[config.mk]
export PLATFORM = ihp-sg13g2
export DESIGN_NAME = gshare_branch_predictor
export DESIGN_NICKNAME = d
export VERILOG_FILES = /design/src/rtl/gshare_branch_predictor.sv
export SDC_FILE = /design/constraint.sdc
export NUM_CORES = 2
export LEC_CHECK = 0
export BUFFER_PORTS_ARGS = -buffer_cell sg13g2_buf_2
export CAP_MARGIN = 20
export CORE_MARGIN = 20
export CORE_UTILIZATION = 28
export CTS_CLUSTER_DIAMETER = 150
export DETAILED_ROUTE_END_ITERATION = 10
export HOLD_SLACK_MARGIN = 0.12
export PLACE_DENSITY = 0.47
export SKIP_CTS_REPAIR_TIMING = 1
export SLEW_MARGIN = 10
export SYNTH_ARGS = -nofsm -noshare
export SYNTH_HDL_FRONTEND = slang
export SYNTH_SLANG_ARGS = --single-unit
[constraint.sdc]
create_clock -name clk -period 10.6 [get_ports clk]
set_clock_uncertainty 0.05 [all_clocks]
set_input_delay 2.12 -clock clk [delete_from_list [all_inputs] [get_ports clk]]
set_output_delay 2.12 -clock clk [all_outputs]
set_load 0.1 [all_outputs]
[src/rtl/gshare_branch_predictor.sv]
// gshare_branch_predictor
//   Next-fetch-PC predictor for the IF stage. A direct-mapped, tagged BTB
//   supplies the target. A gshare PHT of 2-bit saturating counters, indexed by
//   pc xor global history, supplies the direction. The prediction is purely
//   combinational and reads only registered state. EX-stage updates take
//   effect from the next cycle.
//
// Ports
//   clk             in   clock, all state changes on the rising edge
//   reset           in   synchronous active-high reset
//   current_pc      in   PC being fetched this cycle
//   pred_pc         out  predicted next fetch PC
//   pred_taken      out  BTB hit and PHT counter predicts taken
//   pred_pht_idx    out  PHT index used for this prediction (travels to EX)
//   update_valid    in   EX resolved a non-squashed control-flow instruction
//   update_pc       in   PC of the resolved instruction
//   update_pht_idx  in   pred_pht_idx that travelled with that instruction
//   update_taken    in   resolved direction
//   update_target   in   resolved taken target
module gshare_branch_predictor #(
  parameter int BTB_IDX_BITS = 5,
  parameter int BHR_BITS     = 5
) (
  input  logic                clk,
  input  logic                reset,
  input  logic [31:0]         current_pc,
  output logic [31:0]         pred_pc,
  output logic                pred_taken,
  output logic [BHR_BITS-1:0] pred_pht_idx,
  input  logic                update_valid,
  input  logic [31:0]         update_pc,
  input  logic [BHR_BITS-1:0] update_pht_idx,
  input  logic                update_taken,
  input  logic [31:0]         update_target
);

  localparam int BTB_ENTRIES = 1 << BTB_IDX_BITS;
  localparam int PHT_ENTRIES = 1 << BHR_BITS;
  localparam int TAG_BITS    = 32 - BTB_IDX_BITS - 2;

  logic [BTB_ENTRIES-1:0] btb_valid;
  logic [TAG_BITS-1:0]    btb_tag    [BTB_ENTRIES];
  logic [31:0]            btb_target [BTB_ENTRIES];
  logic [1:0]             pht        [PHT_ENTRIES];
  logic [BHR_BITS-1:0]    bhr;

  logic [BTB_IDX_BITS-1:0] pred_bi;
  logic [TAG_BITS-1:0]     pred_tag;
  logic                    pred_hit;
  logic [BTB_IDX_BITS-1:0] upd_bi;
  logic [TAG_BITS-1:0]     upd_tag;
  logic                    do_update;

  // Instruction-alignment bits never take part in indexing or tagging.
  logic unused_pc_lsbs;
  assign unused_pc_lsbs = ^{current_pc[1:0], update_pc[1:0]};

  // ---------------- predict ----------------
  assign pred_bi  = current_pc[BTB_IDX_BITS+1:2];
  assign pred_tag = current_pc[31:BTB_IDX_BITS+2];

  always_comb begin
    pred_pht_idx = current_pc[BHR_BITS+1:2] ^ bhr;
    pred_hit     = btb_valid[pred_bi] && (btb_tag[pred_bi] == pred_tag);
    pred_taken   = pred_hit && pht[pred_pht_idx][1];
    pred_pc      = pred_taken ? btb_target[pred_bi] : (current_pc + 32'd4);
  end

  // ---------------- update ----------------
  assign upd_bi    = update_pc[BTB_IDX_BITS+1:2];
  assign upd_tag   = update_pc[31:BTB_IDX_BITS+2];
  assign do_update = update_valid && !reset;

  function automatic logic [1:0] ctr_next(input logic [1:0] ctr, input logic taken);
    if (taken) return (ctr == 2'b11) ? 2'b11 : ctr + 2'd1;
    else       return (ctr == 2'b00) ? 2'b00 : ctr - 2'd1;
  endfunction

  // Valid bits, counters and history carry the trained state and are reset.
  always_ff @(posedge clk) begin
    if (reset) begin
      btb_valid <= '0;
      bhr       <= '0;
      for (int i = 0; i < PHT_ENTRIES; i++) pht[i] <= 2'b01;
    end else if (update_valid) begin
      pht[update_pht_idx] <= ctr_next(pht[update_pht_idx], update_taken);
      bhr                 <= {bhr[BHR_BITS-2:0], update_taken};
      if (update_taken) btb_valid[upd_bi] <= 1'b1;
    end
  end

  // Tags and targets are qualified by btb_valid, so they need no reset.
  always_ff @(posedge clk) begin
    if (do_update && update_taken) begin
      btb_tag[upd_bi]    <= upd_tag;
      btb_target[upd_bi] <= update_target;
    end
  end

endmodule

==> metrics.md <==
| Metric | Value |
|---|---|
| Drt via density | `6.19` |
| Most used flip-flop cell after synthesis | `dfrbpq_1` |
| Slew @ Worst Pin | `between 1500 and 2000 ps` |
| Ranking of synthesized cells by area | `dfrbpq_1, mux2_1, mux4_1` |
| Hold Path Class | `flop to flop` |
| Leak | `25400 nW` |
| Max Slew Vio Count | `0` |
| Violations in the final reports | `fanout limit` |
| Global-route wire length before repair | `roughly 560000 um` |
| GRT Overall Usage | `7.81%` |
| Slowest cell on the critical path | `a221oi_1` |
| Commonest cells in the netlist | `mux2_1, dfrbpq_1, buf_1` |
| Synth top area share | `between 50% and 60%` |
| Finished Core Util | `33.5%` |
| Count leader, synth | `mux2_1` |
| CTS tree | `built` |
| Yosys Warn Count | `1` |
| Metal2 Routed Length | `between 200000 and 250000 um` |
| # setup viols final | `0` |
| Syn avg cell area | `about 27 um^2` |
| Row count | `approximately 200` |
| CP Cell Sequence | `buf_2 > buf_2 > buf_1 > buf_1 > buf_1 > mux4_1 > a22oi_1 > nand3_1 > xor2_1 > nor4_1 > nand4_1 > nor4_1 > buf_2 > buf_1 > mux2_1 > a221oi_1 > buf_16` |
| Final TNS setup | `0 ps` |
| Total grt overflow | `0` |
| Dpl cells | `around 8100` |
| Detail Placement HPWL | `around 300000 um` |
| Clk sinks | `just under 2000` |
| Largest delay share family, worst path | `buffers and inverters` |
| Worst-Skew Late Latency | `480 ps` |
| Worst reg2reg startpoint | `pht[15][0]` |
| Arr. time, crit path | `6420 ps` |
| CTS Root Cell | `buf_16` |
| Period utilisation layout | `about four fifths` |
| Critical Path Start Type | `input pin` |
| DRC violations left | `0` |
| Total Routed Length | `just over 400000 um` |
| R2R Path End | `pht[15][0]` |
| Sequential element share of the synthesized area | `between 50 and 60%` |
| CORE AREA | `about 0.58 mm^2` |
| Max-fanout violation count | `4` |
| Routed wl Metal4 | `3290 um` |
| Finished Layout Cells | `~8500` |
| CTS buffer count | `between 300 and 400` |
| CP endpoint | `pred_pc[7]` |
| Crit path from | `current_pc[2]` |
| Most frequent cell on the critical path | `buf_1` |
| Max_cap viols | `0` |
| Initial DRC count | `~1900` |
| Clk pin slew, worst setup/hold paths | `~20 ps` |
| Worst stage delay on the critical path | `a little under 600 ps` |
| WP data required | `approximately 8400 ps` |
| Seq cells post-synth | `1925` |
| Share of cells above drive strength 1 | `slightly below 6%` |
| Die Height | `between 800 and 900 um` |
| Post-synthesis cell count | `around 6000` |
| Area growth from synthesis to layout | `19.0%` |
| Crit path depth | `17` |
| Tmin final | `roughly 8600 ps` |
| Netlist cell types | `33` |
| Placed Area | `between 0.15 and 0.2 mm^2` |
| Critical path capture point type | `output pin` |
| # Taps | `0` |
| R2R setup slack | `8870 ps` |
| Vias in the first global route | `~60000` |
| Final nets | `approximately 8500` |
| Pin count of the biggest net entering global routing | `17` |
| Worst Path Buf+Inv | `8` |
| Clock Tree Buf Depth | `4` |
| Setup Crit Path Kind | `input pin to output pin` |
| Starting Density | `~28%` |
| Post-synthesis compound-gate area fraction | `~1.2%` |
| XOR/XNOR share of the synthesized area | `0.497%` |
| Max-slew headroom | `slightly below 40%` |
| RSZ-0062 raised after global routing | `no` |
| Htree depth | `6` |
| DRT Pass-1 Iters | `5` |
| DR WL Metal3 | `between 150000 and 200000 um` |
| I/O pin count | `around 140` |
| Initial antenna violation count | `16` |
| Worst-path fanout max | `8` |
| Maximum vdd drop | `about 1500 uV` |
| Post-synthesis mux area share | `~34%` |
| PnR Total Power | `around 0.019 W` |
| Cell taking the most area after synthesis | `dfrbpq_1` |
| Final ANT Viol Nets | `0` |
| Simple-Gate Fraction of Synth Area | `between 3 and 4%` |
| Die X | `805 um` |
| R2R depth | `9` |
| Via count | `52300` |
| Power Density | `about 97 mW/mm^2` |
| Port Buf Inserts | `140` |
| Design Area, Final | `~0.19 mm^2` |
| Routed len/inst | `47.7 um` |
| Largest family of logic cells by synthesized area | `multiplexers` |
| Status | `complete, but fails checks` |
| Area of the die | `between 0.6 and 0.7 mm^2` |
| Global placer's final weighted congestion | `0.461` |
| Endpoints failing hold | `0` |
| Fmax | `~120 MHz` |
| Cell Area, Synth | `~0.16 mm^2` |
## final cells by class
type                            instances  area (um^2)
Clock buffer                          326        14800
Sequential cell                      1925        94300
Antenna cell                            1         5.44
Tie cell                             1925        14000
Timing Repair Buffer                  938         8190
Multi-Input combinational cell       3319        63300
Inverter                               20          114
Clock inverter                          3         20.0
Fill cell                           35600       386000
## per-layer routing
layer | track usage, % | vias to the layer above | share of wire, %
Metal1 | - | 26900 | -
Metal2 | 17.2 | 25000 | 50
Metal3 | 14.2 | 366 | 49
Metal4 | 0.0662 | 24 | 0.81
Metal5 | 0 | - | 0.041
## kinds of logic (layout without fill, tap and decap cells)
family	count (synthesis)	count (layout)
mux	2464	2464
flops	1925	1925
buf+inv	731	1287
simple gates	598	598
compound gates	201	201
xor+xnor	56	56
other cells	1	1926
## cell usage in the layout (no fill, tap or decap), types with 24 or more instances in the layout
master	count
mux2_1	1927
dfrbpq_1	1925
tiehi	1925
buf_1	783
mux4_1	537
buf_16	356
nor2_1	155
buf_2	124
nand2_1	121
nand2b_1	116
o21ai_1	111
a21oi_1	52
and2_1	51
xnor2_1	37
nor3_1	33
nor2b_1	30
nor4_1	24
## per-stage QoR
step	worst slack (ps)	hold slack [ps]
floorplan	3280	225
global placement	1840	237
detailed placement	1880	239
CTS	1870	249
global route	1660	262
finish	2010	244
## worst min path at each step
stage             startpoint            end  slack (ps)  cells after the start
4_1_cts        btb_valid[11]  btb_valid[11]         250                      2
5_1_grt        btb_valid[12]  btb_valid[12]         260                      2
2_1_floorplan  btb_valid[17]  btb_valid[17]         230                      2
6_report       btb_valid[23]  btb_valid[23]         240                      2
3_3_place_gp   btb_valid[20]  btb_valid[20]         240                      2
3_5_place_dp   btb_valid[11]  btb_valid[11]         240                      2
## registers in the layout (all words and copies together), names as in the netlist
| signal | count |
|---|---|
| bhr | 5 |
| btb_target | 1024 |
| btb_tag | 800 |
| btb_valid | 32 |
| pht | 64 |
## worst register-to-register path, delay by kind of cell (launching register included)
kind	cells	stage delay (ps)
and+or+nand+nor	3	400
AOI/OAI and AO/OA	3	360
DFF	1	180
muxes	1	210
buffers and inverters	2	410
## report_power, final
group	internal (W)	switching [W]
Clock	0.00447	0.00237
Sequential	0.0106	0.000190
Combinational	0.000673	0.000536
Total	0.0157	0.00310
No activity file was read; power rests on OpenSTA's default activity.
